$ cat src/rtl/imem_fetch_pkg.sv
// Shared types for the instruction fetch sequencer: FSM states, fetch granule
// and the default {pc, inst} queue entry layout.
package imem_fetch_pkg;

  typedef enum logic [1:0] {
    IDLE,
    RUN,
    HALT
  } fetch_state_e;

  localparam int INST_BYTES = 4;

  localparam int DEFAULT_ADDR_WIDTH = 32;
  localparam int DEFAULT_INST_WIDTH = 32;

  typedef struct packed {
    logic [DEFAULT_ADDR_WIDTH-1:0] pc;
    logic [DEFAULT_INST_WIDTH-1:0] inst;
  } fetch_entry_t;

endpackage

$ cat src/rtl/imem_fetch_queue.sv
// Synchronous FIFO holding fetched entries between instruction memory and decode.
// The head output keeps its last value while the queue is empty.
module imem_fetch_queue
  import imem_fetch_pkg::*;
#(
  parameter int  DEPTH   = 2,
  parameter type entry_t = fetch_entry_t,
  localparam int CNT_W   = $clog2(DEPTH) + 1
) (
  input  logic             clock,
  input  logic             reset,
  input  logic             push,
  input  entry_t           push_data,
  input  logic             pop,
  input  logic             flush,
  output entry_t           head,
  output logic [CNT_W-1:0] count
);

  localparam int PTR_W = (DEPTH > 1) ? $clog2(DEPTH) : 1;

  entry_t           mem_q [DEPTH];
  logic [PTR_W-1:0] wr_ptr_q, wr_ptr_d;
  logic [PTR_W-1:0] rd_ptr_q, rd_ptr_d;
  logic [CNT_W-1:0] count_q, count_d;
  entry_t           last_q, last_d;
  logic             do_push, do_pop;

  always_comb begin
    // NOTE: every signal gets a default before any branch so no latch is inferred.
    wr_ptr_d = wr_ptr_q;
    rd_ptr_d = rd_ptr_q;
    count_d  = count_q;
    last_d   = last_q;
    do_push  = push && (count_q != CNT_W'(DEPTH));
    do_pop   = pop && (count_q != '0);

    if (count_q != '0) last_d = mem_q[rd_ptr_q];

    if (flush) begin
      wr_ptr_d = '0;
      rd_ptr_d = '0;
      count_d  = '0;
    end else begin
      if (do_push) wr_ptr_d = wr_ptr_q + PTR_W'(1);
      if (do_pop)  rd_ptr_d = rd_ptr_q + PTR_W'(1);
      case ({do_push, do_pop})
        2'b10:   count_d = count_q + CNT_W'(1);
        2'b01:   count_d = count_q - CNT_W'(1);
        default: ;
      endcase
    end
  end

  // NOTE: state flops use non-blocking assignments so every flop samples pre-edge values.
  always_ff @(posedge clock) begin
    if (reset) begin
      wr_ptr_q <= '0;
      rd_ptr_q <= '0;
      count_q  <= '0;
      last_q   <= '0;
    end else begin
      wr_ptr_q <= wr_ptr_d;
      rd_ptr_q <= rd_ptr_d;
      count_q  <= count_d;
      last_q   <= last_d;
    end
  end

  // NOTE: storage is not reset; count gates every read, so stale contents are never observed.
  always_ff @(posedge clock) begin
    if (do_push && !flush) mem_q[wr_ptr_q] <= push_data;
  end

  assign head  = (count_q != '0) ? mem_q[rd_ptr_q] : last_q;
  assign count = count_q;

endmodule

$ cat src/rtl/imem_fetch_ctrl.sv
// Fetch sequencer: owns the PC, issues word fetches, queues {pc, inst} for decode.
// Optional performance counters are enabled with the IMEM_FETCH_PERF_EN macro.
module imem_fetch_ctrl
  import imem_fetch_pkg::*;
#(
  parameter int                    ADDR_WIDTH = 32,
  parameter int                    INST_WIDTH = 32,
  parameter logic [ADDR_WIDTH-1:0] RESET_PC   = ADDR_WIDTH'(32'h8000_0000),
  parameter int                    DEPTH      = 2
) (
  input  logic                  clock,
  input  logic                  reset,
  output logic                  mem_valid,
  input  logic                  mem_ready,
  output logic [ADDR_WIDTH-1:0] mem_pc,
  input  logic [INST_WIDTH-1:0] mem_inst,
  output logic                  out_valid,
  input  logic                  out_ready,
  output logic [ADDR_WIDTH-1:0] out_pc,
  output logic [INST_WIDTH-1:0] out_inst,
  input  logic                  redirect_valid,
  input  logic [ADDR_WIDTH-1:0] redirect_pc,
  input  logic                  halt,
  output logic                  halted
`ifdef IMEM_FETCH_PERF_EN
  ,
  output logic [31:0]           perf_fetch_cnt,
  output logic [31:0]           perf_stall_cnt
`endif
);

  localparam int CNT_W = $clog2(DEPTH) + 1;

  typedef struct packed {
    logic [ADDR_WIDTH-1:0] pc;
    logic [INST_WIDTH-1:0] inst;
  } entry_t;

  fetch_state_e          state_q, state_d;
  logic [ADDR_WIDTH-1:0] pc_q, pc_d;
  logic [CNT_W-1:0]      count;
  entry_t                head;
  entry_t                push_data;
  logic                  full, flush, accept, pop;

  always_comb begin
    state_d   = state_q;
    pc_d      = pc_q;
    full      = (count == CNT_W'(DEPTH));
    flush     = redirect_valid && (state_q != IDLE);
    mem_valid = (state_q == RUN) && !redirect_valid && !full;
    accept    = mem_valid && mem_ready;
    pop       = out_valid && out_ready;

    case (state_q)
      IDLE:    state_d = RUN;
      RUN:     if (halt) state_d = HALT;
      default: ;
    endcase

    // Redirect targets are forced to a word boundary.
    if (flush)       pc_d = redirect_pc & ~ADDR_WIDTH'(INST_BYTES - 1);
    else if (accept) pc_d = pc_q + ADDR_WIDTH'(INST_BYTES);
  end

  always_ff @(posedge clock) begin
    if (reset) begin
      state_q <= IDLE;
      pc_q    <= RESET_PC;
    end else begin
      state_q <= state_d;
      pc_q    <= pc_d;
    end
  end

  assign push_data = '{pc: pc_q, inst: mem_inst};

  imem_fetch_queue #(
    .DEPTH   (DEPTH),
    .entry_t (entry_t)
  ) u_queue (
    .clock     (clock),
    .reset     (reset),
    .push      (accept),
    .push_data (push_data),
    .pop       (pop),
    .flush     (flush),
    .head      (head),
    .count     (count)
  );

  assign mem_pc    = pc_q;
  assign out_valid = (count != '0);
  assign out_pc    = head.pc;
  assign out_inst  = head.inst;
  assign halted    = (state_q == HALT) && (count == '0);

`ifdef IMEM_FETCH_PERF_EN
  logic [31:0] perf_fetch_q, perf_fetch_d;
  logic [31:0] perf_stall_q, perf_stall_d;

  always_comb begin
    perf_fetch_d = perf_fetch_q;
    perf_stall_d = perf_stall_q;
    if (accept)                   perf_fetch_d = perf_fetch_q + 32'd1;
    if ((state_q == RUN) && full) perf_stall_d = perf_stall_q + 32'd1;
  end

  always_ff @(posedge clock) begin
    if (reset) begin
      perf_fetch_q <= '0;
      perf_stall_q <= '0;
    end else begin
      perf_fetch_q <= perf_fetch_d;
      perf_stall_q <= perf_stall_d;
    end
  end

  assign perf_fetch_cnt = perf_fetch_q;
  assign perf_stall_cnt = perf_stall_q;
`endif

endmodule

$ cat config.mk
export PLATFORM = asap7
export DESIGN_NAME = imem_fetch_ctrl
export DESIGN_NICKNAME = d
export VERILOG_FILES = /design/src/rtl/imem_fetch_pkg.sv /design/src/rtl/imem_fetch_queue.sv /design/src/rtl/imem_fetch_ctrl.sv
export SDC_FILE = /design/constraint.sdc
export NUM_CORES = 1
export LEC_CHECK = 0
export ABC_AREA = 1
export BUFFER_PORTS_ARGS = -buffer_cell BUFx3_ASAP7_75t_R
export CAP_MARGIN = 10
export CORE_MARGIN = 1.2
export CORE_UTILIZATION = 30
export CORNER = BC
export DETAILED_ROUTE_END_ITERATION = 10
export GPL_TIMING_DRIVEN = 0
export PLACE_DENSITY = 0.55
export SETUP_SLACK_MARGIN = 40.0
export SYNTH_ARGS = -nofsm -noshare
export SYNTH_HDL_FRONTEND = slang
export SYNTH_SLANG_ARGS = --single-unit
$ cat constraint.sdc
# times in ps, capacitances in fF
create_clock -name clock -period 260 [get_ports clock]
set_input_delay 65 -clock clock [delete_from_list [all_inputs] [get_ports clock]]
set_output_delay 65 -clock clock [all_outputs]
set_load 2 [all_outputs]
==> results.sh, run 1 <==
export IMPL_synth_cell_types=26
export IMPL_endpoint_kind="primary output"
export IMPL_design_area_um2=207
export IMPL_drc=0
export IMPL_ys_ff_latch=225
export IMPL_cpPeakStageDelay_ps=40
export IMPL_num_rows=83
export IMPL_clock_root_buffer="BUFx8"
export IMPL_syn_avg_cell_area_um2=0.129
export IMPL_crit_required_ps=195
export IMPL_dr_first_iter_drc_count=135
export IMPL_path_class="flip-flop to primary output"
export IMPL_startpoint_type="flip-flop"
export IMPL_post_place_cells=1539
export IMPL_die_x_um=25.2
export IMPL_fmax_mhz=3470
export IMPL_gp_congestion=0.535
export IMPL_slowest_stage="DFFHQNx1"
export IMPL_crit_chain="BUFx6f, AND2x4, INVx4, BUFx6f, OA21x2, AOI22x1, BUFx3"
export IMPL_vdd_drop_max_v=0.00645
export IMPL_drive_above_1_share_pct=43.6
export IMPL_p_leak_nw=155
export IMPL_worst_slack_ps=-28.5
export IMPL_post_dp_cell_area_um2=175
export IMPL_via_count=11175
export IMPL_violations="setup timing"
export IMPL_drv_slew=0
export IMPL_max_slew_margin_pct=77.9
export IMPL_cts_hold_buffers=0
export IMPL_finalHoldViolCount=0
export IMPL_core_um2=509
export IMPL_cts_htree_levels=1
export IMPL_drtPass1Iterations=4
export IMPL_setup_viol=68
export IMPL_clkLatencyLatePin_ps=66
export IMPL_finalCriticalPeriod_ps=289
export IMPL_rsz0062_at_grt="yes"
export IMPL_synth_warnings=1
export IMPL_hp_class="input pin to flip-flop"
export IMPL_tightest_slew_ps=70.7
export IMPL_cts_buffers=15
export IMPL_grt_max_degree=25
export IMPL_syn_area_um2=156
export IMPL_drt_m2_wl_um=1770
export IMPL_fin_nets=1571
export IMPL_wl_m3_um=2150
export IMPL_post_route_period_util_pct=111
export IMPL_highest_layer="M5"
export IMPL_cts_buffer_depth=3
export IMPL_start_util_pct=30.6
export IMPL_dr_wl_m4_um=257
export IMPL_pwr_density_cell_nw_per_um2=19100
export IMPL_skew_ps=7.98
export IMPL_final_util_pct=40.6
export IMPL_instances_no_fill=1676
export IMPL_diodes=0
export IMPL_rr_worst_depth=15
export IMPL_path_clk_slew_ps=19
export IMPL_crit_fanout=10
export IMPL_routed_wirelength_um=4300
export IMPL_grt_pass1_vias=10152
export IMPL_cap_violations=0
export IMPL_grt_overflow=0
export IMPL_cts_tree="done"
export IMPL_clock_sinks=225
export IMPL_die_area_um2=635
export IMPL_syn2layout_area_growth_pct=32.8
export IMPL_status="finished with violations"
export IMPL_grt_pass1_wl_um=5930
export IMPL_synthCells=1208
export IMPL_via_per_inst=6.67
export IMPL_async_flop_share_pct=0
export IMPL_crit_top_cell="BUFx6f"
export IMPL_portBuffers=164
export IMPL_synth_ff_type="DFFHQNx1"
export IMPL_dpl_hpwl_um=2900
export IMPL_ys_seq_area_share_pct=42.1
export IMPL_hold_depth=3
export IMPL_grt_total_usage_pct=7.45
export IMPL_ios=169
export IMPL_wl_per_cell_um=2.57
export IMPL_arrival_ps=224
export IMPL_die_h_um=25.2
export IMPL_ant_nets=0
==> routing by layer <==
metal  up-vias  track usage (%)
M6           0                0
M2        6152             17.2
M7           -                0
M1        4457                -
M5           0             1.38
M4         106             1.69
M3         460             15.8
==> worst paths after layout <==
kind | startpoint | end | slack [ps]
setup reg to reg | u_queue.count[0] | u_queue.mem_q[0][1] | -0.8
hold reg to reg | u_queue.last_q[32] | u_queue.last_q[32] | 41
setup / recovery | u_queue.count[0] | out_pc[28] | -29
hold / removal | redirect_pc[4] | mem_pc[4] | 10
==> critical path: cells and delay by family (launching register included) <==
family	cells	cell delay (ps)
buffers and inverters	4	62
DFF	1	40
AOI/OAI and AO/OA	2	29
and+or+nand+nor	1	21
==> flip-flops by register name (all words and copies together) (netlist names), named ones only <==
name,cells
u_queue.last_q,64
u_queue.count,2
u_queue.wr_ptr_q,1
mem_pc,30
u_queue.rd_ptr_q,1
u_queue.mem_q,124
state_q,2
==> where the power goes <==
group,internal [mW],switching [mW],leakage [nW]
combinational,0.579,0.453,114
clock,0.543,0.520,5.45
sequential,1.68,0.184,35.5
total,2.80,1.16,155
==> per-stage QoR <==
step,setup TNS (ps),setup slack [ps],total power [mW],hold WS (ps)
CTS,-1638,-27.8,3.86,7.65
global route,-2557,-37.3,4.07,7.41
global placement,0,17.1,2.77,41.0
floorplan,0,50.9,2.56,38.0
finish,-1592,-28.5,3.96,10.2
detailed placement,0,17.5,2.77,41.2
==> logic make-up after synthesis <==
| group | synth area share (%) |
|---|---|
| other cells | 0.0281 |
| simple gates | 25.9 |
| flops | 42.1 |
| xor+xnor | 0.617 |
| compound gates | 23.8 |
| buf+inv | 7.60 |
==> final cells by class <==
| class | instances | area [µm²] |
|---|---|---|
| Buffer | 76 | 13.4 |
| Multi-Input combinational cell | 793 | 82.4 |
| Tap cell | 166 | 4.84 |
| Inverter | 115 | 5.69 |
| Timing Repair inverter | 1 | 0.0875 |
| Timing Repair Buffer | 272 | 28.7 |
| Fill cell | 2532 | 302 |
| Sequential cell | 225 | 65.9 |
| Clock buffer | 19 | 4.87 |
| Clock inverter | 7 | 0.991 |
| Tie cell | 2 | 0.0875 |
==> timing repair <==
item                       CTS  global route
setup buffers               17            58
setup endpoints to repair  128           242
resized for setup          172           194
pin swaps                   49            71
hold endpoints to repair     0             0
gates cloned                11            25
==> cells in the mapped netlist (6+ instances only) <==
master / instances / area (µm²)
AO21x1: 134 / 11.7
AND3x1: 6 / 0.525
BUFx3: 23 / 2.01
INVx1: 110 / 4.81
OA21x2: 67 / 6.84
OAI21x1: 19 / 2.22
XOR2x2: 6 / 0.962
DFFHQNx1: 225 / 65.6
AOI22x1: 66 / 9.62
NOR2x1: 250 / 21.9
AND2x2: 88 / 7.70
NAND2x1: 72 / 6.30
AOI21x1: 56 / 6.53
BUFx4f: 6 / 0.700
BUFx2: 39 / 2.84
BUFx6f: 8 / 1.17
NAND3x1: 15 / 2.41
==> placed cells by master (no fill, tap or decap) <==
cell        Yosys  routed
BUFx16f         0      12
NAND2x2         4      10
AO21x1        134     134
XOR2x2          6       6
BUFx2          39      23
NOR2x1        250     201
INVx1         110      82
CKINVDCx11      0       1
OR3x1           1       1
AND2x4          0       1
BUFx8           0       3
BUFx4f          6       7
AOI21x1        56      56
AND2x2         88      87
OA21x2         67      67
BUFx12          0       1
OA211x2         1       1
NAND3x2         0       4
INVx5           0       2
INVx3           1       2
INVx6           0       1
BUFx3          23     216
AND4x1          1       1
INVx2           4      31
AND3x4          1       1
NOR2x2          4      55
BUFx6f          8      56
AOI22x1        66      66
BUFx12f         0      49
DFFHQNx1      225     206
DFFHQNx2        0      19
TIELOx1         1       2
NAND2x1        72      66
NAND3x1        15      11
INVx8           0       3
OAI21x1        19      19
INVx4           0       1
AND3x1          6       6
Power figures use the tool's default switching activity.
==> run 2, diff against run 1 <==
Settings changed: ABC_AREA 1 to default, PLACE_DENSITY 0.55 to default, REMOVE_ABC_BUFFERS from default to 1.
==> run 2 against run 1 <==
The run still ends with setup timing unresolved; synthesized area decreased by 6.1%; first-iteration DRC count increased by 54%; critical path depth decreased by 1; sequential share of layout area increased by 1.0 points; largest power group unchanged.
==> results.sh, run 2 <==
export IMPL_status="finished with violations"
export IMPL_violations="setup timing"
export IMPL_grt_total_usage_pct=8.85
export IMPL_netSwitchingPower_mw=1.09
export IMPL_cpPeakStageDelay_ps=54
export IMPL_die_x_um=24.5
export IMPL_synth_ff_type="DFFHQNx1"
export IMPL_p_leak_nw=167
export IMPL_endpoint_kind="primary output"
export IMPL_start_util_pct=30.4
export IMPL_regMostFlops="u_queue.mem_q"
export IMPL_place_ws_ps=-103
export IMPL_hp_class="input pin to flip-flop"
export IMPL_drive_above_1_share_pct=53.2
export IMPL_crit_family="flip-flops"
export IMPL_via_per_inst=7.24
export IMPL_grt_max_degree=52
export IMPL_post_synth_top_count_cell="DFFHQNx1"
export IMPL_crit_fanout=8
export IMPL_power_share_clock_pct=29.5
export IMPL_core_um2=482
export IMPL_max_slew_margin_pct=73.5
export IMPL_critPathBufInv=3
export IMPL_crit_chain="BUFx6f, BUFx12f, NAND2x2, OA211x2, AO21x1, BUFx3"
export IMPL_via_count=11663
export IMPL_path_clk_slew_ps=15
export IMPL_dpl_hpwl_um=2340
export IMPL_fmax_mhz=3350
export IMPL_synthCells=1175
export IMPL_layout_commonest_cell="BUFx3"
export IMPL_cap_violations=0
export IMPL_diodes=0
export IMPL_die_area_um2=600
export IMPL_cts_htree_levels=1
export IMPL_finalHoldViolCount=0
export IMPL_worst_slack_ps=-38.4
export IMPL_async_flop_share_pct=0
export IMPL_cts_hold_buffers=0
export IMPL_cts_tree="done"
export IMPL_drv_slew=0
export IMPL_pwr_share_comb_pct=24.2
export IMPL_hold_ws_ps=12.5
export IMPL_clock_root_buffer="BUFx8"
export IMPL_synth_top_cell_by_area="DFFHQNx1"
export IMPL_ys_ff_latch=225
export IMPL_power_frac_seq_pct=46.3
export IMPL_largest_reg_flops=124
export IMPL_drc=0
export IMPL_tightest_slew_ps=84.8
export IMPL_portBuffers=164
export IMPL_cts_buffers=15
export IMPL_dr_first_iter_drc_count=208
export IMPL_synth_cell_types=33
export IMPL_drtPass1Iterations=3
export IMPL_setup_viol=65
export IMPL_post_dp_cell_area_um2=162
export IMPL_syn_area_um2=146
export IMPL_post_route_period_util_pct=115
export IMPL_clock_sinks=225
export IMPL_slowest_stage="DFFHQNx3"
export IMPL_cts_buffer_depth=3
export IMPL_syn2layout_area_growth_pct=37.3
export IMPL_path_class="flip-flop to primary output"
export IMPL_fin_nets=1510
export IMPL_ys_seq_area_share_pct=44.8
export IMPL_design_area_um2=201
export IMPL_ant_nets=0
export IMPL_clkLatencyLatePin_ps=65
export IMPL_synth_top_cell_area_share_pct=44.8
export IMPL_gp_congestion=0.516
export IMPL_switching_share_pct=27.4
export IMPL_p_int_mw=2.89
export IMPL_r2r_start="u_queue.count[1]"
export IMPL_synth_warnings=1
export IMPL_die_h_um=24.5
export IMPL_rsz0062_at_grt="yes"
export IMPL_vdd_drop_max_v=0.0128
export IMPL_finalCriticalPeriod_ps=298
export IMPL_startpoint_type="flip-flop"
export IMPL_routed_wirelength_um=4570
export IMPL_skew_ps=6.91
export IMPL_grt_pass1_wl_um=6450
export IMPL_layout_common_cells="BUFx3 (218), DFFHQNx1 (198), INVx1 (158)"
export IMPL_crit_required_ps=195
export IMPL_min_from="mem_inst[19]"
export IMPL_grt_pass1_vias=10441
export IMPL_wl_per_cell_um=2.84
export IMPL_arrival_ps=233
export IMPL_synth_area_leaders="DFFHQNx1 (45%), AO21x1 (8.0%), NAND2x1 (8.0%), AND2x2 (7.2%), OA21x2 (5.2%)"
export IMPL_num_rows=81
export IMPL_synth_common_cells="DFFHQNx1 (225), INVx1 (171), AO21x1 (134), NAND2x1 (134), AND2x2 (120)"
export IMPL_grt_overflow=0
export IMPL_pwr_density_cell_nw_per_um2=19800
export IMPL_syn_avg_cell_area_um2=0.125
export IMPL_ios=169
## run 2: final cells by class
type,instances,area (µm²)
Fill cell,2277,281
Multi-Input combinational cell,706,76.2
Sequential cell,225,66.0
Timing Repair Buffer,315,39.1
Inverter,172,7.92
Clock buffer,21,5.90
Tap cell,162,4.72
Clock inverter,4,0.656
Timing Repair inverter,3,0.321
Tie cell,2,0.0875
## run 2: kinds of logic (layout without fill, tap and decap cells)
family                    count (synthesis)  count (layout)  share of synthesized area (%)
DFF                                     225             225                           44.8
other                                     1               2                         0.0299
AOI/OAI and AO/OA                       328             328                           23.1
buffers and inverters                   256             515                           9.52
xor gates and xnor gates                  5               5                          0.548
and+or+nand+nor                         360             373                           21.9
## run 2: routing by layer
metal  GRT usage (%)  up-vias  wire length (µm)  share of wire [%]
M3              17.7      734              2150                 47
M1                 -     4377                 -                  -
M6                 0        0                 0                  0
M4              3.08       91               501                 11
M5              1.40        0               117                2.6
M2              20.9     6461              1800                 39
M7                 0        -                 0                  0
## run 2: worst paths after layout
check | cells past startpoint | slack (ps) | endpoint
max | 6 | -38 | out_inst[20]
min | 2 | 13 | u_queue.mem_q[0][19]
max reg2reg | 14 | 1 | u_queue.mem_q[1][21]
min reg2reg | 2 | 44 | u_queue.last_q[33]
## run 2: timing repair
action	CTS	global route
setup endpoints to repair	271	242
gates cloned	52	3
gates resized for setup	240	104
pin swaps	74	21
setup buffers	69	33
## run 2: metrics by stage
step / utilization (%) / power [mW] / setup TNS (ps) / std cells
2_1_floorplan: - / 2.44 / -34214 / 1092
3_3_place_gp: 33.0 / 2.63 / -61943 / 1418
3_5_place_dp: 33.7 / 2.62 / -11891 / 1428
4_1_cts: 40.0 / 3.90 / -2150 / 1574
5_1_grt: 41.7 / 4.09 / -2669 / 1610
6_report: 41.7 / 3.99 / -2161 / 1610
## run 2: power by group through the flow
stage,sequential [mW],combinational [mW],clock (mW)
final,1.84,0.966,1.18
after global routing,1.85,1.01,1.23
after detailed placement,1.85,0.774,0
after floorplan,1.84,0.596,0
after CTS,1.82,0.902,1.19
after global placement,1.85,0.777,0
==> run 3, diff against run 2 <==
Settings changed: SLEW_MARGIN from default to 0, SYNTH_HIERARCHICAL from default to 1, SYNTH_MINIMUM_KEEP_SIZE from default to 0.
==> run 3 against run 2 <==
The run still ends with setup timing unresolved; first-iteration DRC count decreased by 23%; sequential power decreased by 4%; synthesized area increased by 11%; register-to-register slack got worse by 39 ps; worst hold slack got worse by 0.44 ps; cell count increased by 3.5%; maximum frequency decreased by 7.8%; critical path type unchanged.
==> results.sh, run 3 <==
export IMPL_status="finished with violations"
export IMPL_violations="setup timing"
export IMPL_grt_max_degree=51
export IMPL_setup_worst_path_end="out_inst[5]"
export IMPL_path_class="flip-flop to primary output"
export IMPL_drive_above_1_share_pct=42.1
export IMPL_finalHoldViolCount=0
export IMPL_reg2reg_slack_ps=-38
export IMPL_synth_top_cell_by_area="DFFHQNx1"
export IMPL_post_route_period_util_pct=124
export IMPL_fin_nets=1558
export IMPL_clock_sinks=229
export IMPL_cts_buffer_depth=3
export IMPL_arrival_ps=259
export IMPL_crit_required_ps=195
export IMPL_rsz0062_at_grt="yes"
export IMPL_grt_pass1_wl_um=7000
export IMPL_gp_congestion=0.534
export IMPL_fmax_mhz=3090
export IMPL_r2r_start="u_queue/count[0]"
export IMPL_vdd_drop_max_v=0.00545
export IMPL_cts_tree="done"
export IMPL_syn_area_um2=162
export IMPL_synth_ff_type="DFFHQNx1"
export IMPL_synth_cell_types=39
export IMPL_cts_hold_buffers=0
export IMPL_crit_fanout=50
export IMPL_rr_worst_depth=16
export IMPL_drtPass1Iterations=3
export IMPL_die_area_um2=658
export IMPL_layout_common_cells="BUFx3 (236), DFFHQNx1 (220), AO21x1 (187)"
export IMPL_clock_root_buffer="BUFx8"
export IMPL_synth_common_cells="DFFHQNx1 (229), AO21x1 (187), AND2x2 (148)"
export IMPL_cap_violations=0
export IMPL_switching_share_pct=26.9
export IMPL_cts_htree_levels=1
export IMPL_synthCells=1221
export IMPL_diodes=0
export IMPL_setup_viol=195
export IMPL_ios=169
export IMPL_post_synth_top_count_cell="DFFHQNx1"
export IMPL_max_slew_margin_pct=48.8
export IMPL_ys_seq_area_share_pct=41.2
export IMPL_drv_slew=0
export IMPL_grt_pass1_vias=11361
export IMPL_ys_ff_latch=229
export IMPL_fillCellCount=2521
export IMPL_drc=0
export IMPL_core_um2=532
export IMPL_dpl_hpwl_um=2680
export IMPL_synth_simple_gate_area_share_pct=16.5
export IMPL_finalCriticalPeriod_ps=324
export IMPL_dr_first_iter_drc_count=161
export IMPL_skew_ps=7.35
export IMPL_synth_xor_area_share_pct=0.504
export IMPL_r2r_end="u_queue/mem_q[1][11]"
export IMPL_crit_chain="BUFx6f, AND2x6, BUFx16f, AOI21x1, BUFx3"
export IMPL_grt_overflow=0
export IMPL_path_clk_slew_ps=14
export IMPL_slowest_stage="DFFHQNx2"
export IMPL_start_util_pct=30.5
export IMPL_synthAdderAreaFrac_pct=0
export IMPL_startpoint_type="flip-flop"
export IMPL_regMostFlops="u_queue/mem_q"
export IMPL_tightest_slew_ps=164
export IMPL_synth_warnings=33
export IMPL_grt_total_usage_pct=8.73
export IMPL_p_int_mw=2.83
export IMPL_pwr_density_cell_nw_per_um2=18400
export IMPL_die_h_um=25.6
export IMPL_largest_reg_flops=128
export IMPL_endpoint_kind="primary output"
export IMPL_final_util_pct=39.6
export IMPL_synth_compound_area_share_pct=33.1
export IMPL_synth_area_leaders="DFFHQNx1 (41%), AO21x1 (10%), AOI21x1 (9.4%), AND2x2 (8.0%), AOI211x1 (7.2%)"
export IMPL_layout_commonest_cell="BUFx3"
export IMPL_syn_avg_cell_area_um2=0.133
export IMPL_portBuffers=164
export IMPL_via_per_inst=7.53
export IMPL_routed_wirelength_um=5010
export IMPL_crit_start="u_queue/count[0]"
export IMPL_syn2layout_area_growth_pct=29.8
export IMPL_wl_per_cell_um=3.00
export IMPL_die_x_um=25.6
export IMPL_power_share_clock_pct=29.5
export IMPL_synth_top_cell_area_share_pct=41.2
export IMPL_netSwitchingPower_mw=1.04
export IMPL_hp_class="input pin to flip-flop"
export IMPL_cpPeakStageDelay_ps=45
export IMPL_cts_buffers=15
export IMPL_power_frac_seq_pct=45.5
export IMPL_ant_nets=0
export IMPL_async_flop_share_pct=0
export IMPL_num_rows=85
export IMPL_via_count=12548
export IMPL_clkLatencyLatePin_ps=67
export IMPL_pwr_share_comb_pct=25.0
export IMPL_p_leak_nw=159
export IMPL_synth_comb_area_leader="compound AO/OA/AOI/OAI gates"
export IMPL_worst_slack_ps=-63.6
export IMPL_finalSetupTns_ps=-7148
==> run 3: changes by cell type after synthesis, sizes merged, moves of 58 or more <==
cell,previous run,this run
NAND2,134,9
AND3,16,83
AOI211,2,67
AOI21,3,130
INV,172,114
AO21,134,201
==> run 3: final cells by class <==
cell class | count | area [µm²] | share of cell area (%)
clock buffers | 22 | 5.66 | 2.69
clock inverters | 4 | 0.452 | 0.215
inverters | 114 | 6.07 | 2.88
multi-input cells | 788 | 85.2 | 40.5
flip-flops and latches | 229 | 66.9 | 31.8
well taps | 170 | 4.96 | 2.36
tie cells | 6 | 0.262 | 0.125
repair buffers | 331 | 40.6 | 19.3
repair inverters | 3 | 0.306 | 0.145
==> run 3: power by group through the flow <==
| stage | Combinational (mW) | Clock [mW] | Sequential [mW] |
|---|---|---|---|
| 6_report | 0.969 | 1.14 | 1.76 |
| 5_1_grt | 1.01 | 1.19 | 1.77 |
| 4_1_cts | 0.914 | 1.15 | 1.76 |
| 3_5_place_dp | 0.830 | 0 | 1.80 |
| 3_3_place_gp | 0.837 | 0 | 1.81 |
| 2_1_floorplan | 0.648 | 0 | 1.80 |
==> run 3: logic make-up after synthesis <==
family                 after synthesis
other                                1
flip-flops                         229
XOR/XNOR                             5
AO/OA/AOI/OAI                      474
AND/OR/NAND/NOR                    296
buffers and inverters              216
==> run 3: worst max-delay path, delay by kind of cell, from the launching register on <==
| kind | cells | cell delay, ps |
|---|---|---|
| AO/OA/AOI/OAI | 1 | 22 |
| buffers and inverters | 3 | 53 |
| flip-flops | 1 | 45 |
| AND/OR/NAND/NOR | 1 | 18 |
==> run 3: worst min-delay path by stage <==
stage | cells past startpoint | to | startpoint
2_1_floorplan | 1 | u_queue/last_q[0] | u_queue/last_q[0]
6_report | 2 | u_queue/mem_q[0][16] | mem_inst[16]
5_1_grt | 2 | u_queue/mem_q[0][11] | mem_inst[11]
3_3_place_gp | 1 | u_queue/last_q[18] | u_queue/last_q[18]
4_1_cts | 2 | u_queue/mem_q[0][21] | mem_inst[21]
3_5_place_dp | 1 | u_queue/last_q[54] | u_queue/last_q[54]
==> run 3: per-stage QoR <==
stage / hold slack [ps] / std cells / setup WS (ps) / total power [mW] / area (µm²)
global placement: 41.9 / 1458 / -790 / 2.64 / 173
floorplan: 40.7 / 1124 / -433 / 2.44 / 153
global route: 8.47 / 1667 / -66.1 / 3.97 / 210
finish: 12.1 / 1667 / -63.6 / 3.87 / 210
CTS: 8.39 / 1614 / -56.0 / 3.82 / 202
detailed placement: 41.9 / 1471 / -332 / 2.64 / 177
==> run 3: repair_timing <==
item,in CTS,in global routing
pin swaps,74,73
resized for setup,160,85
endpoints found under the setup margin,308,224
setup buffers,82,42
gates cloned,35,11
==> run 3: routing by layer <==
metal,wire (µm),vias up,share of wire (%),global-route usage [%]
M4,430,118,8.6,2.19
M6,0,0,0,0
M3,2370,709,47,17.9
M5,120,0,2.4,1.48
M1,-,4752,-,-
M7,0,-,0,0
M2,2080,6969,42,20.7
